<file path="src/rtl/delayprog_edge.sv">
// Programmable per-channel edge delay with deglitch: selected edges are held back dly cycles,
// pulses shorter than the delay are dropped (gl flags the drop), other edges pass in one cycle.
module delayprog_edge #(
  parameter int unsigned    N     = 1,
  parameter int unsigned    DW    = 4,
  parameter int unsigned    EDGE  = 2,
  parameter logic [N-1:0]   OINIT = '0
) (
  input  logic          clk,
  input  logic          rst,
  input  logic          CELV,
  input  logic          CELG,
  input  logic          CELSUB,
  input  logic          en,
  input  logic [DW-1:0] dly,
  input  logic [N-1:0]  i,
  output logic [N-1:0]  o,
  output logic [N-1:0]  busy,
  output logic [N-1:0]  gl
);

  typedef enum logic {StIdle, StCount} state_e;

  localparam bit DlyRise = (EDGE == 0) || (EDGE == 2);
  localparam bit DlyFall = (EDGE == 1) || (EDGE == 2);

  // Power/ground/substrate pins are carried for netlist compatibility only.
  logic w_unused_pins;
  assign w_unused_pins = ^{CELV, CELG, CELSUB};

  for (genvar k = 0; k < N; k++) begin : g_ch
    state_e        r_state, w_state_d;
    logic          r_s, r_o, w_o_d;
    logic          r_gl, w_gl_d;
    logic [DW-1:0] r_cnt, w_cnt_d;
    logic [DW-1:0] r_dly_l, w_dly_l_d;
    logic          w_pend, w_rise, w_delayed, w_start;

    assign w_pend    = r_s ^ r_o;
    assign w_rise    = r_s & ~r_o;
    assign w_delayed = w_rise ? DlyRise : DlyFall;
    // A zero delay behaves exactly like a direct edge, so it never enters the count state.
    assign w_start   = w_pend && en && w_delayed && (dly != '0);

    always_ff @(posedge clk) begin
      if (rst) begin
        r_state <= StIdle;
        r_s     <= OINIT[k];
        r_o     <= OINIT[k];
        r_gl    <= 1'b0;
        r_cnt   <= '0;
        r_dly_l <= '0;
      end else begin
        r_state <= w_state_d;
        r_s     <= i[k];
        r_o     <= w_o_d;
        r_gl    <= w_gl_d;
        r_cnt   <= w_cnt_d;
        r_dly_l <= w_dly_l_d;
      end
    end

    always_comb begin
      w_state_d = r_state;
      case (r_state)
        StIdle: begin
          if (w_start) begin
            w_state_d = StCount;
          end
        end
        StCount: begin
          if (!w_pend || !en || (r_cnt == r_dly_l)) begin
            w_state_d = StIdle;
          end
        end
        default: w_state_d = StIdle;
      endcase
    end

    always_comb begin
      w_o_d     = r_o;
      w_gl_d    = 1'b0;
      w_cnt_d   = r_cnt;
      w_dly_l_d = r_dly_l;
      case (r_state)
        StIdle: begin
          if (w_start) begin
            w_dly_l_d = dly;
            w_cnt_d   = DW'(1);
          end else if (w_pend) begin
            w_o_d = r_s;
          end
        end
        StCount: begin
          if (!w_pend) begin
            // Input returned to the output level before expiry: drop the pulse.
            w_cnt_d = '0;
            w_gl_d  = 1'b1;
          end else if (!en || (r_cnt == r_dly_l)) begin
            w_o_d   = r_s;
            w_cnt_d = '0;
          end else begin
            w_cnt_d = r_cnt + 1'b1;
          end
        end
        default: begin
          w_cnt_d = '0;
        end
      endcase
    end

    assign o[k]    = r_o;
    assign busy[k] = (r_state == StCount);
    assign gl[k]   = r_gl;
  end

endmodule
</file>
<file path="config.mk">
export PLATFORM = ihp-sg13g2
export DESIGN_NAME = delayprog_edge
export DESIGN_NICKNAME = d
export VERILOG_FILES = /design/src/rtl/delayprog_edge.sv
export SDC_FILE = /design/constraint.sdc
export NUM_CORES = 1
export LEC_CHECK = 0
export BUFFER_PORTS_ARGS = -buffer_cell sg13g2_buf_4
export CAP_MARGIN = 30
export CORE_AREA = 20 20 83 86
export CTS_CLUSTER_DIAMETER = 50
export DETAILED_ROUTE_END_ITERATION = 16
export DIE_AREA = 0 0 103 106
export PLACE_DENSITY = 0.58
export SLEW_MARGIN = 40
export SYNTH_ARGS = -nofsm -noshare
export SYNTH_HDL_FRONTEND = slang
export SYNTH_SLANG_ARGS = --single-unit
</file>
<file path="constraint.sdc">
create_clock -name clk -period 1.2 [get_ports clk]
set_clock_uncertainty 0.15 [all_clocks]
set_input_delay 0.12 -clock clk [delete_from_list [all_inputs] [get_ports clk]]
set_output_delay 0.12 -clock clk [all_outputs]
set_load 0.1 [all_outputs]
</file>
<file path="ihp-sg13g2_excerpts/config.mk">
# Some lines of ihp-sg13g2/config.mk
# A value set with ?= is a default, which the design's own settings replace.
export DONT_USE_CELLS += \
sg13g2_lgcp_1 \
sg13g2_sighold \
sg13g2_slgcp_1 \
sg13g2_dfrbp_2
export IO_PLACER_V ?= Metal2
export IO_PLACER_H ?= Metal3
export CORE_MARGIN ?= 17.5
export PLACE_DENSITY ?= 0.65
export MIN_ROUTING_LAYER    ?= Metal2
export MAX_ROUTING_LAYER    ?= Metal5
</file>
<file path="ihp-sg13g2_excerpts/tech.lef">
# Some lines of ihp-sg13g2/lef/sg13g2_tech.lef
LAYER Metal1
  TYPE ROUTING ;
  DIRECTION HORIZONTAL ;
  PITCH 0.42 ;
  WIDTH 0.16 ;
END Metal1
LAYER Metal2
  TYPE ROUTING ;
  DIRECTION VERTICAL ;
  PITCH 0.48 ;
  WIDTH 0.20 ;
END Metal2
LAYER Metal3
  TYPE ROUTING ;
  DIRECTION HORIZONTAL ;
  PITCH 0.42 ;
  WIDTH 0.20 ;
END Metal3
LAYER Metal4
  TYPE ROUTING ;
  DIRECTION VERTICAL ;
  PITCH 0.48 ;
  WIDTH 0.20 ;
END Metal4
LAYER Metal5
  TYPE ROUTING ;
  DIRECTION HORIZONTAL ;
  PITCH 0.42 ;
  WIDTH 0.20 ;
END Metal5
# Some lines of ihp-sg13g2/lef/sg13g2_stdcell.lef
SITE CoreSite
  CLASS CORE ;
  SIZE 0.48 BY 3.78 ;
END CoreSite
</file>
<file path="ihp-sg13g2_excerpts/setRC.tcl">
# Some lines of ihp-sg13g2/setRC.tcl
# kohm/um and pF/um, for estimates until the routed wires are extracted.
set_layer_rc -layer Metal2 -resistance 2.53519E-03 -capacitance 1.69121E-04
set_layer_rc -layer Metal3 -resistance 1.54329E-03 -capacitance 1.82832E-04
set_layer_rc -layer Metal4 -resistance 6.31424E-04 -capacitance 1.66454E-04
set_layer_rc -layer Metal5 -resistance 6.84051E-04 -capacitance 8.57431E-05
set_wire_rc -signal -resistance 2.07259E-03 -capacitance 1.73072E-04
set_wire_rc -clock -resistance 2.48603E-03 -capacitance 1.44812E-04
</file>
<file path="ihp-sg13g2_excerpts/cells.lib">
/* Parts of the Liberty data used for synthesis and timing (excerpt, values as in the source). It
   holds, for a selection of cell families, the type with the most total area after synthesis (run
   1). It also covers part of the worst setup path after layout (run 1). Delay tables are given for
   some arcs of that path, cut to the rows and columns near its slews and loads. Of an arc's
   conditions, only those that set its delay on the path are kept. Further tables are examples, with
   their first few index points only. Everything else is left out. */
/* ihp-sg13g2/lib/sg13g2_stdcell_typ_1p20V_25C.lib */
library (sg13g2_stdcell_typ_1p20V_25C) {
  delay_model : table_lookup;
  capacitive_load_unit (1,pf);
  leakage_power_unit : "1pW";
  time_unit : "1ns";
  voltage_unit : "1V";
  nom_temperature : 25;
  nom_voltage : 1.2;
  operating_conditions (sg13g2_stdcell_typ_1p20V_25C) {
    process : 1;
    temperature : 25;
    voltage : 1.2;
  }
  lu_table_template (TIMING_DELAY_7x7ds1) {
    variable_1 : input_net_transition;
    variable_2 : total_output_net_capacitance;
  }
  power_lut_template (passive_POWER_7x1ds1) {
    variable_1 : input_transition_time;
  }
  cell (sg13g2_a21oi_1) {
    area : 9.072;
    cell_leakage_power : 114.477;
    pin (Y) {
      direction : "output";
      function : "!((A1*A2)+B1)";
      timing () {
        related_pin : "A2";
        timing_sense : negative_unate;
        timing_type : combinational;
        cell_rise (TIMING_DELAY_7x7ds1) {
          index_1 ("0.0186, 0.0966, 0.174");
          index_2 ("0.001, 0.0234");
          values ( \
            "0.0549455, 0.186451", \
            "0.0831245, 0.219637", \
            "0.100136, 0.247476" \
          );
        }
      }
    }
    pin (A1) {
      direction : "input";
      capacitance : 0.00301392;
    }
    pin (A2) {
      direction : "input";
      capacitance : 0.00304949;
    }
    pin (B1) {
      direction : "input";
      capacitance : 0.00287829;
    }
  }
  cell (sg13g2_and4_2) {
    area : 16.3296;
    pin (X) {
      direction : "output";
      function : "(A*B*C*D)";
      timing () {
        related_pin : "C";
        timing_sense : positive_unate;
        timing_type : combinational;
        cell_rise (TIMING_DELAY_7x7ds1) {
          index_1 ("0.0966, 0.174");
          index_2 ("0.001, 0.0468, 0.078");
          values ( \
            "0.193103, 0.292539, 0.340481", \
            "0.216531, 0.317117, 0.364783" \
          );
        }
      }
    }
    pin (A) {
      direction : "input";
      capacitance : 0.00237367;
    }
    pin (B) {
      direction : "input";
      capacitance : 0.00249258;
    }
    pin (C) {
      direction : "input";
      capacitance : 0.00249039;
    }
    pin (D) {
      direction : "input";
      capacitance : 0.0024971;
    }
  }
  cell (sg13g2_dfrbpq_1) {
    area : 48.9888;
    cell_leakage_power : 510.516;
    pin (Q) {
      direction : "output";
      function : "IQ";
    }
    pin (CLK) {
      direction : "input";
      capacitance : 0.00276968;
      internal_power () {
        rise_power (passive_POWER_7x1ds1) {
          index_1 ("0.0186, 0.0966");
          values ( \
            "0.0110468, 0.0106605" \
          );
        }
      }
    }
    pin (D) {
      direction : "input";
      capacitance : 0.00141962;
    }
    pin (RESET_B) {
      direction : "input";
      capacitance : 0.00508666;
    }
    ff (IQ,IQN) {
      clear : "RESET_B'";
      clocked_on : "CLK";
      next_state : "D";
    }
  }
  cell (sg13g2_nand2_1) {
    area : 7.2576;
    pin (Y) {
      direction : "output";
      function : "!(A*B)";
      timing () {
        related_pin : "B";
        timing_sense : negative_unate;
        timing_type : combinational;
        cell_fall (TIMING_DELAY_7x7ds1) {
          index_1 ("0.0186, 0.0966, 0.174");
          index_2 ("0.001, 0.0234");
          values ( \
            "0.0350609, 0.128175", \
            "0.0596944, 0.16506", \
            "0.0739712, 0.196359" \
          );
        }
      }
    }
    pin (A) {
      direction : "input";
      capacitance : 0.00288593;
    }
    pin (B) {
      direction : "input";
      capacitance : 0.00297812;
    }
  }
  cell (sg13g2_xnor2_1) {
    area : 14.5152;
    cell_leakage_power : 194.767;
    pin (Y) {
      direction : "output";
      function : "!(A^B)";
    }
    pin (A) {
      direction : "input";
      capacitance : 0.00562179;
    }
    pin (B) {
      direction : "input";
      capacitance : 0.00508831;
    }
  }
  cell (sg13g2_xor2_1) {
    area : 14.5152;
    pin (X) {
      direction : "output";
      function : "(A^B)";
      timing () {
        related_pin : "A";
        timing_sense : positive_unate;
        timing_type : combinational;
        when : "!B";
        cell_rise (TIMING_DELAY_7x7ds1) {
          index_1 ("0.0186, 0.0966, 0.174");
          index_2 ("0.001, 0.0234");
          values ( \
            "0.0718354, 0.20564", \
            "0.108702, 0.241829", \
            "0.133612, 0.266107" \
          );
        }
      }
    }
    pin (A) {
      direction : "input";
      capacitance : 0.00574527;
    }
    pin (B) {
      direction : "input";
      capacitance : 0.00513561;
    }
  }
}
</file>
**Yosys cells after proc, flatten, opt, wreduce, memory -nomap -nowiden**

Cells that the tools add are included.

- Bitwise operators: 2
- Reduce and logical (&&, ||, !) cells: 11
- Muxes and demuxes: 13
- Equality and inequality tests: 6
- $add $sub $neg: 1

Operators with widths:

| kind | number |
|---|---|
| $mux 4 | 3 |
| $pmux 4 s2 | 1 |
| $mux 1 | 7 |
| $ne 2x2->1 const B | 3 |
| $add 4x1->4 const B | 1 |
| $eq 4x4->1 | 1 |
| $ne 2x1->1 const B | 2 |
| $pmux 1 s2 | 2 |
| $reduce_and 4->1 | 1 |
| $reduce_bool 4->1 | 1 |
| $logic_or 1x1->1 | 3 |
| $logic_and 1x1->1 | 2 |
| $logic_not 1->1 | 2 |
| $reduce_and 2->1 | 1 |
| $reduce_or 2->1 | 1 |
| $not 1->1 | 1 |
| $xor 1x1->1 | 1 |

- Word-level logic and storage cells: 39
- Bits of input ports: 11
- Output and inout bits: 3
- Flip-flop bits (word level): 12

**Longest topological paths before layout**

Gate-level depths: netlist (run 1).

- Depth in word-level cells: 6
- Mapped depth: 5
- Depth with buffers taken out: 4

**Worst setup path after synthesis (run 1)**

No wires, ideal clock.

- Path kind: reg-to-reg
- Start point: register g_ch[0].r_o (netlist: o)
- End point: register g_ch[0].r_o (netlist: o)
- Path buffers: 1
- Data required time: 0.932 ns
- Arrival time: 1.197 ns
- Path slack: -0.265 ns
- Period minus slack after synthesis: 1.465 ns
- Stages on the path, launching flop included: 6
- Setup time: 0.118 ns
- Cells stage by stage: dfrbpq_1 -> xor2_1 -> and4_1 -> buf_8 -> a21oi_2 -> mux2_1

- Cells in the longest elaborated chain, start to end: 5
- Elaborated cells between the ends (all ways): 7
- Classes of those cells: eq/ne (3); bitwise (1); reduce/logical (3)

Ends and longest elaborated chain:

| item | RTL line | source |
|---|---|---|
| start, declared | 33 | `logic r_s, r_o, w_o_d;` |
| start signal, assigned | 49 | `r_o <= OINIT[k];` |
| start signal, assigned | 56 | `r_o <= w_o_d;` |
| $xor 1x1->1 * | 39 | `assign w_pend = r_s ^ r_o;` |
| $logic_and 1x1->1 (2 in series) | 43 | `assign w_start = w_pend && en && w_delayed && (dly != '0);` |
| $ne 2x2->1 (no source line) | n/a |  |
| $reduce_and 4->1 (no source line) * | n/a |  |

Every way passes the cells marked *; elsewhere a longest branch is shown, timed or not.
A chain may end at the register's enable or synchronous reset.

**Final worst setup path (run 1)**

- Start point: register g_ch[0].r_o (netlist: o)
- End point: register g_ch[0].r_dly_l[1]

- Cells in the longest elaborated chain, start to end: 4

Ends and longest elaborated chain:

| item | RTL line | source |
|---|---|---|
| $xor 1x1->1 | 39 |  |
| $logic_and 1x1->1 (2 in series) | 43 |  |
| $reduce_and 2->1 (no source line) | n/a |  |
| end signal, assigned | 59 | `r_dly_l <= w_dly_l_d;` |
| end, declared | 36 | `logic [DW-1:0] r_dly_l, w_dly_l_d;` |

Every way passes these cells.

**Cells and area after synthesis (run 1), for the excerpt's cell types**

Cells by type:

| cell | number | area of all instances (µm²) |
|---|---|---|
| dfrbpq_1 | 12 | 587.9 |
| xnor2_1 | 5 | 72.6 |
| a21oi_1 | 7 | 63.5 |
| nand2_1 | 7 | 50.8 |
| xor2_1 | 1 | 14.5 |
| types not in the excerpt (19) | 39 | 402.8 |
| all cells | 71 | 1192.0 |

**Cell delays on the worst setup path of the routed design (run 1)**

Extracted parasitics: loads include the wires, and delays are computed at the effective capacitance, not at the whole load.

- Path kind: reg-to-reg
- Clock arrival at the launching flip-flop: 0.1653 ns

Arcs:

| cell | arc | edge in and out | wire delay to the input (ns) | input slew (ns) | fanout | output load (pF) | arc delay (ns) | output arrival (ns) |
|---|---|---|---|---|---|---|---|---|
| dfrbpq_2 | CLK -> Q | rise -> rise | 0.0000 | 0.0663 | 4 | 0.0220 | 0.2231 | 0.3884 |
| xor2_1 | A -> X | rise -> rise | 0.0003 | 0.0565 | 3 | 0.0136 | 0.1646 | 0.5532 |
| and4_2 | C -> X | rise -> rise | 0.0002 | 0.1362 | 3 | 0.0199 | 0.2463 | 0.7997 |
| buf_8 | A -> X | rise -> rise | 0.0002 | 0.0736 | 8 | 0.0373 | 0.0966 | 0.8965 |
| nand2_1 | B -> Y | rise -> fall | 0.0004 | 0.0331 | 1 | 0.0034 | 0.0500 | 0.9468 |
| a21oi_1 | A2 -> Y | fall -> rise | 0.0000 | 0.0356 | 1 | 0.0022 | 0.0684 | 1.0153 |

- Arrival time: 1.0153 ns
- Data required time: 1.0972 ns
- Path slack: 0.0819 ns

==> flow_summary.toml, run 1 <==
[min_path]
min_path_type = "in2reg"
hold_path_end = "g_ch[0].r_cnt[1]"
min_from = "rst"
hold_depth = 3

[setup_path]
max_stage_delay_ps = 250
ff2ff_setup_slack_ps = 80
r2r.worst_path.cells = 5
crit_path_max_fanout = 8
crit_path_cell_trace = "xor2_1, and4_2, buf_8, nand2_1, a21oi_1"
worstSetupStartpointType = "register"
cp-end-kind = "register"
crit_family = "simple AND/OR/NAND/NOR gates"
timing.rr.end = "g_ch[0].r_dly_l[1]"
cp.required_ps = 1100
r2r_start = "o"
crit_type = "reg2reg"
crit_path_top_delay_cell = "and4_2"
arrival_ps = 1020
critPathBufInv = 1

[cells_and_area]
drive_above_1_share_pct = 21.3
postLayoutCellArea_um2 = 1610
final_cell_mix = "tiehi, buf_4, dfrbpq_1, a21oi_1, buf_1"
n_fill_cell = 250
final_nets = 120
antenna_cells = 0
fin_cells = 108
syn2layout_area_growth_pct = 35.3
final_util_pct = 42.7

[cts]
clock-sinks = 12
cts_max_level = 1
clk_pin_slew_ps = 70
cts.path.max_buffers = 2
insertion_delay_ps = 170
cts_tree = "built"
numCtsBuffers = 3
cts_root_buf = "buf_2"

[sta]
setup_viol = 0
fin_ws_ps = 81.9
worstMarginPinSlew_ps = 177
fmax_mhz = 894
finalCritPeriodShare_pct = 93.2
hold_viol = 0
drv_fanout = 0
fin_crit_ps = 1120
final_max_slew_viol_count = 0
maxSlewHeadroom_pct = 92.9

[routing]
ant_nets = 0
routedWlPerCell_um = 20.6
drtPass1Iterations = 4
drt_iter0_markers = 48
drc = 0
num_vias = 600
via_per_inst = 5.56
wl_um = 2220

[pwr]
power_mw = 0.829
leakage_nw = 140
vdd_ir_drop_max_uv = 3590
power.density_nw_per_um2 = 514

[floorplanning]
die_h_um = 106
rows = 16
initial_core_util_pct = 31.6
tap_cells = 0
io_pins = 14
die_w_um = 103
dieArea_um2 = 10900
core_area_um2 = 3770

[synthesis]
yosysTopAreaCell = "dfrbpq_1"
netlist_top_cells_area = "dfrbpq_1, xnor2_1, a21oi_1"
yosys.area_share.xor_xnor_pct = 7.31
ys_seq_area_share_pct = 49.3
synth_compound_area_share_pct = 11.0
synth_comb_area_leader = "simple AND/OR/NAND/NOR gates"
yosys.area_share.simple_pct = 26.8
synth.distinct_cells = 24
netlist_instances = 71
postSynthAreaPerCell_um2 = 16.8
synth-seq-cells = 12
synth_mux_area_share_pct = 1.52
synth_ff_type = "dfrbpq_1"
syn-cell-area_um2 = 1190
yosysWarnings = 1
synth.top_cell.area_share_pct = 49.3

[grt]
grtUsageTotal_pct = 3.03
grt_first_pass_wirelength_um = 3540
overflow = 0
grt_pass1_vias = 607
antenna_found_initial = 0
grt_max_degree = 9

[placement]
placed_area_um2 = 1470
numPortBuffers = 10
dp.cells = 98
place.gp.congestion = 0.464
pre_cts_slack_ps = 71.4
hpwl_um = 1720

[outcome]
outcome = "finished clean"

[flow_run]
maxCapViolCount = 0
[cell type report]
cell class	count	area (um^2)	area share, %
clock buffers	4	34.5	2.14
flip-flops and latches	12	593	36.8
repair buffers	24	323	20.0
inverters	2	10.9	0.675
multi-input cells	54	564	35.0
tie cells	12	87.1	5.40
[cell families (layout without fill, tap and decap cells)]
kind of cell,after synthesis,count (layout)
other,1,12
buffers and inverters,4,30
XOR/XNOR,6,6
multiplexers,1,1
AND/OR/NAND/NOR,34,34
flip-flops,12,12
AO/OA/AOI/OAI,13,13
[power by group]
part	switching (mW)	internal [mW]	total, mW
clock	0.0830	0.0594	0.143
combinational	0.0613	0.0619	0.123
sequential	0.00742	0.555	0.563
[worst register-to-register path, delay by kind of cell (launching register included)]
kind | cells | stage delay [ps]
AO/OA/AOI/OAI | 1 | 70
AND/OR/NAND/NOR | 2 | 300
buffers and inverters | 1 | 100
flip-flops | 1 | 220
XOR/XNOR | 1 | 160
[how the worst max path moves through the flow]
stage | from | endpoint | slack, ps | cells past startpoint
final | o | g_ch[0].r_dly_l[1] | 80 | 5
after global routing | o | g_ch[0].r_cnt[0] | -20 | 5
after CTS | g_ch[0].r_s | g_ch[0].r_dly_l[0] | 40 | 5
after detailed placement | g_ch[0].r_s | g_ch[0].r_dly_l[0] | 70 | 5
after global placement | g_ch[0].r_s | g_ch[0].r_dly_l[0] | 90 | 5
after floorplan | o | o | -50 | 5
[sequential cells by signal, summed over array words and instances (netlist names)]
name          cells
busy              1
gl                1
g_ch.r_dly_l      4
g_ch.r_s          1
o                 1
g_ch.r_cnt        4
[routing by layer]
metal	global-route usage (%)	wire (um)	vias to the layer above	part of all wire, %
Metal2	8.83	1350	261	61
Metal5	0	0	-	0
Metal3	4.05	807	17	36
Metal4	0	69	0	3.1
Metal1	-	-	322	-
[cell usage after synthesis (2+ instances only)]
cell type and n:
inv_1 2, nand3_1 5, nor2_1 2, a21oi_1 7, nand2b_1 5, and2_1 2, o21ai_1 3, xnor2_1 5
dfrbpq_1 12, and4_1 3, nor3_1 3, nand2_1 7, nor2b_1 3, nor4_1 2
[stage by stage]
stage	hold WS (ps)	setup TNS [ps]
4_1_cts	13.9	0
3_5_place_dp	125	0
3_3_place_gp	123	0
5_1_grt	16.7	-19.1
2_1_floorplan	60.1	-98.7
6_report	22.8	0
[timing repair]
| action | CTS | global route |
|---|---|---|
| setup endpoints to repair | 0 | 5 |
| hold endpoints to repair | 5 | 0 |
| setup buffers | 0 | 1 |
| gates resized for setup | 0 | 4 |
| hold buffers | 5 | 0 |
(Power assumes the default switching activity.)
==> inputs of run 2 (changes only) <==
clock period = 1.4 ns   (was 1.2 ns; I/O delays follow)
==> flow_summary.toml, run 2 (synthesized netlist as in run 1, its figures left out) <==
[outcome]
outcome = "finished clean"

[grt]
grtUsageTotal_pct = 3.09
antenna_found_initial = 0
grt_pass1_vias = 607
overflow = 0
grt_first_pass_wirelength_um = 3610
grt_max_degree = 9

[cells_and_area]
final_cell_mix = "tiehi, dfrbpq_1, buf_4, nand2_1, a21oi_1"
fin_cells = 104
drive_above_1_share_pct = 15.4
final_util_pct = 41.1
syn2layout_area_growth_pct = 30.1
antenna_cells = 0
multiInputGateArea_um2 = 555
seqCellArea_um2 = 590
reg_top3 = "g_ch.r_cnt (4), g_ch.r_dly_l (4)"
n_fill_cell = 240
layout_commonest_cell = "tiehi"
final_nets = 116

[cts]
clock-sinks = 12
cts_max_level = 1
cts.path.max_buffers = 2
cts_root_buf = "buf_2"
cts_tree = "built"
insertion_delay_ps = 170
postCtsSetupBuffers = 0
numCtsBuffers = 3
clk_pin_slew_ps = 70

[sta]
fmax_mhz = 748
setup_viol = 0
maxSlewHeadroom_pct = 88.2
final_max_slew_viol_count = 0
holdWs_ps = 112
worstMarginPinSlew_ps = 295
tns_ps = 0
rsz0062_at_grt = "no"
drv_fanout = 0
fin_crit_ps = 1340
finalCritPeriodShare_pct = 95.5
hold_viol = 0

[routing]
ant_nets = 0
via_per_inst = 5.62
drtPass1Iterations = 4
drc = 0
drt_iter0_markers = 42
routedWlPerCell_um = 20.5
wl_um = 2130
num_vias = 584

[setup_path]
crit_path_max_fanout = 8
crit_path_top_delay_cell = "dlygate4sd3_1"
cp.required_ps = 1300
cp-end-kind = "register"
arrival_ps = 1240
worstSetupStartpointType = "input port"
max_stage_delay_ps = 370
crit_type = "in2reg"
crit_path_cell_trace = "dlygate4sd3_1, buf_4, or4_1, and4_1, buf_2, nand2b_1, a21oi_1"

[floorplanning]
initial_core_util_pct = 31.6
die_w_um = 103
dieArea_um2 = 10900
die_h_um = 106
core_area_um2 = 3770
tap_cells = 0
rows = 16
io_pins = 14

[flow_run]
maxCapViolCount = 0

[placement]
place.gp.congestion = 0.470
numPortBuffers = 10
hpwl_um = 1650
dp.cells = 94

[pwr]
power.share.sequential_pct = 68.8
swShare_pct = 18.6
leakage_nw = 146
comb_power_share_pct = 13.5
p_int_mw = 0.570
vdd_ir_drop_max_uv = 1420
power.density_nw_per_um2 = 452
switchingPower_mw = 0.130
pwr-share-clk_pct = 17.7

[min_path]
min_path_type = "in2reg"
==> run 2: cell count changes in the layout (fill, tap and decap cells not counted) <==
cell | before | now
nand2_1 | 5 | 7
and4_1 | 2 | 3
buf_1 | 7 | 4
buf_8 | 1 | 0
dfrbpq_2 | 3 | 1
dfrbpq_1 | 9 | 11
and4_2 | 1 | 0
nand2_2 | 2 | 0
dlygate4sd3_1 | 5 | 6
buf_2 | 3 | 4
buf_4 | 12 | 10
==> run 2: area by class of cell <==
| cell class | count | area share, % |
|---|---|---|
| timing repair buffer | 20 | 17.7 |
| multi-input combinational | 54 | 35.8 |
| inverter | 2 | 0.702 |
| sequential | 12 | 38.0 |
| clock buffer | 4 | 2.22 |
| tie | 12 | 5.61 |
==> run 2: power groups by stage <==
stage	Clock (mW)	Combinational [mW]	Sequential, mW
2_1_floorplan	0	0.0460	0.501
3_3_place_gp	0	0.0813	0.492
3_5_place_dp	0	0.0829	0.492
4_1_cts	0.133	0.0937	0.481
5_1_grt	0.144	0.104	0.481
6_report	0.124	0.0943	0.483
==> run 2: repair_timing <==
item / in CTS / in global routing
setup endpoints to repair: 0 / 4
hold buffers: 6 / 0
hold endpoints to repair: 8 / 0
gates resized for setup: 0 / 1
==> run 2: worst paths after layout <==
check	startpoint	end	slack [ps]	cells past startpoint
min reg2reg	g_ch[0].r_dly_l[3]	g_ch[0].r_dly_l[3]	180	2
max reg2reg	g_ch[0].r_cnt[0]	o	190	4
max	dly[0]	g_ch[0].r_dly_l[2]	60	7
min	en	busy	110	4
==> run 2: per-layer routing <==
metal	routed length, um	track usage (%)	vias to the layer above
Metal5	0	0	-
Metal3	839	4.21	12
Metal2	1230	8.87	257
Metal4	55	0	0
Metal1	-	-	315
==> run 2: metrics by stage <==
stage	worst slack [ps]	cell area [um^2]	power (mW)
after floorplan	53.1	1270	0.547
after global placement	210	1420	0.573
after detailed placement	206	1420	0.575
after CTS	46.3	1550	0.708
after global routing	12.5	1550	0.729
final	62.3	1550	0.701
==> run 2: worst max-delay path: cells and delay by family <==
kind	cells	cell delay, ps
AOI/OAI and AO/OA	1	80
and+or+nand+nor	3	450
buffers and inverters	3	570
==> inputs of run 3 (changes only) <==
BUFFER_PORTS_ARGS = -buffer_cell sg13g2_buf_2   (was -buffer_cell sg13g2_buf_4)
==> flow_summary.toml, run 3 (synthesized netlist as in run 1, its figures left out) <==
[cells_and_area]
drive_above_1_share_pct = 15.4
layout_commonest_cell = "buf_2"
postLayoutCellArea_um2 = 1500
seqCellArea_um2 = 590
syn2layout_area_growth_pct = 25.6
antenna_cells = 0
multiInputGateArea_um2 = 555
final_cell_mix = "buf_2, tiehi, dfrbpq_1, nand2_1, a21oi_1"
final_nets = 116
reg_top3 = "g_ch.r_cnt (4), g_ch.r_dly_l (4)"
n_fill_cell = 240

[floorplanning]
die_h_um = 106
dieArea_um2 = 10900
rows = 16
tap_cells = 0
core_area_um2 = 3770
die_w_um = 103
io_pins = 14
initial_core_util_pct = 31.6

[setup_path]
r2r_start = "g_ch[0].r_cnt[0]"
crit_type = "in2reg"
timing.rr.end = "o"
worstSetupStartpointType = "input port"
cp-startpoint = "dly[2]"
crit_path_cell_trace = "dlygate4sd3_1, buf_2, or4_1, and4_1, buf_2, nand2b_1, a21oi_1"
r2r.worst_path.cells = 5
ff2ff_setup_slack_ps = 240
cp-end-kind = "register"
cp.required_ps = 1300
arrival_ps = 1230
cp_common_cell = "buf_2"
max_stage_delay_ps = 370
crit_path_top_delay_cell = "dlygate4sd3_1"
crit_path_max_fanout = 8

[min_path]
min_path_type = "in2reg"
min_from = "en"
hold_path_end = "busy"
hold_depth = 4

[routing]
ant_nets = 0
drtPass1Iterations = 4
drt_iter0_markers = 89
drc = 0
num_vias = 569
via_per_inst = 5.47
routedWlPerCell_um = 19.3
wl_um = 2010

[cts]
cts.path.max_buffers = 2
postCtsSetupBuffers = 0
numCtsBuffers = 3
cts_max_level = 1
clock-sinks = 12
cts_tree = "built"
insertion_delay_ps = 170
cts_root_buf = "buf_2"
clk_pin_slew_ps = 80

[pwr]
vdd_ir_drop_max_uv = 1340
leakage_nw = 148
power.density_nw_per_um2 = 462

[outcome]
outcome = "finished clean"

[placement]
place.gp.congestion = 0.470
numPortBuffers = 10
placed_area_um2 = 1360
hpwl_um = 1550

[sta]
finalCritPeriodShare_pct = 95.3
rsz0062_at_grt = "no"
drv_fanout = 0
fmax_mhz = 750
hold_viol = 0
worstMarginPinSlew_ps = 219
fin_crit_ps = 1330
maxSlewHeadroom_pct = 91.3
setup_viol = 0
tns_ps = 0
final_max_slew_viol_count = 0

[grt]
grt_max_degree = 9
grt_pass1_vias = 600
overflow = 0
grtUsageTotal_pct = 2.88
grt_first_pass_wirelength_um = 3500
antenna_found_initial = 0

[flow_run]
maxCapViolCount = 0
[run 3: cell types whose count changed in the layout (fill, tap and decap cells not counted)]
cell / delta
buf_2: +10
buf_4: -10
[run 3: area by class of cell]
cell class	instances	area share, %
inverters	2	0.727
flip-flops and latches	12	39.4
clock buffers	4	2.30
repair buffers	20	14.7
tie cells	12	5.82
multi-input cells	54	37.1
[run 3: what timing repair did]
item	CTS	global route
resized for setup	0	1
endpoints found under the hold margin	8	0
setup endpoints to repair	0	4
hold buffers	6	0
[run 3: how the worst max path moves through the flow]
stage | end | slack, ps
5_1_grt | g_ch[0].r_dly_l[3] | 20
6_report | g_ch[0].r_dly_l[3] | 70
4_1_cts | g_ch[0].r_dly_l[1] | 60
3_5_place_dp | g_ch[0].r_dly_l[1] | 240
2_1_floorplan | o | 50
3_3_place_gp | g_ch[0].r_dly_l[3] | 250
[run 3: report_power, final]
part,internal (mW),total [mW],switching [mW]
clock,0.0509,0.122,0.0711
combinational,0.0390,0.0871,0.0480
sequential,0.475,0.483,0.00774
[run 3: per-layer routing]
metal   global-route usage (%)  vias up  wire length (um)  part of all wire, %
Metal1                       -      314                 -                    -
Metal5                       0        -                 0                    0
Metal3                    4.11       12               778                   39
Metal2                    8.00      243              1180                   59
Metal4                       0        0                45                  2.2
[run 3: per-stage QoR]
| stage | setup slack (ps) | hold WS [ps] | util (%) | std cells | power (mW) |
|---|---|---|---|---|---|
| after global routing | 16.8 | 135 | 39.7 | 104 | 0.721 |
| after CTS | 59.6 | 117 | 39.6 | 104 | 0.698 |
| after detailed placement | 236 | 143 | 36.1 | 94 | 0.568 |
| after global placement | 248 | 143 | 36.1 | 94 | 0.567 |
| final | 66.4 | 134 | 39.7 | 104 | 0.692 |
| after floorplan | 53.1 | 80.1 | - | 82 | 0.547 |
[run 3: critical path, delay by kind of cell]
family	cells	cell delay (ps)
AOI/OAI and AO/OA	1	70
buffers and inverters	3	570
and+or+nand+nor	3	460
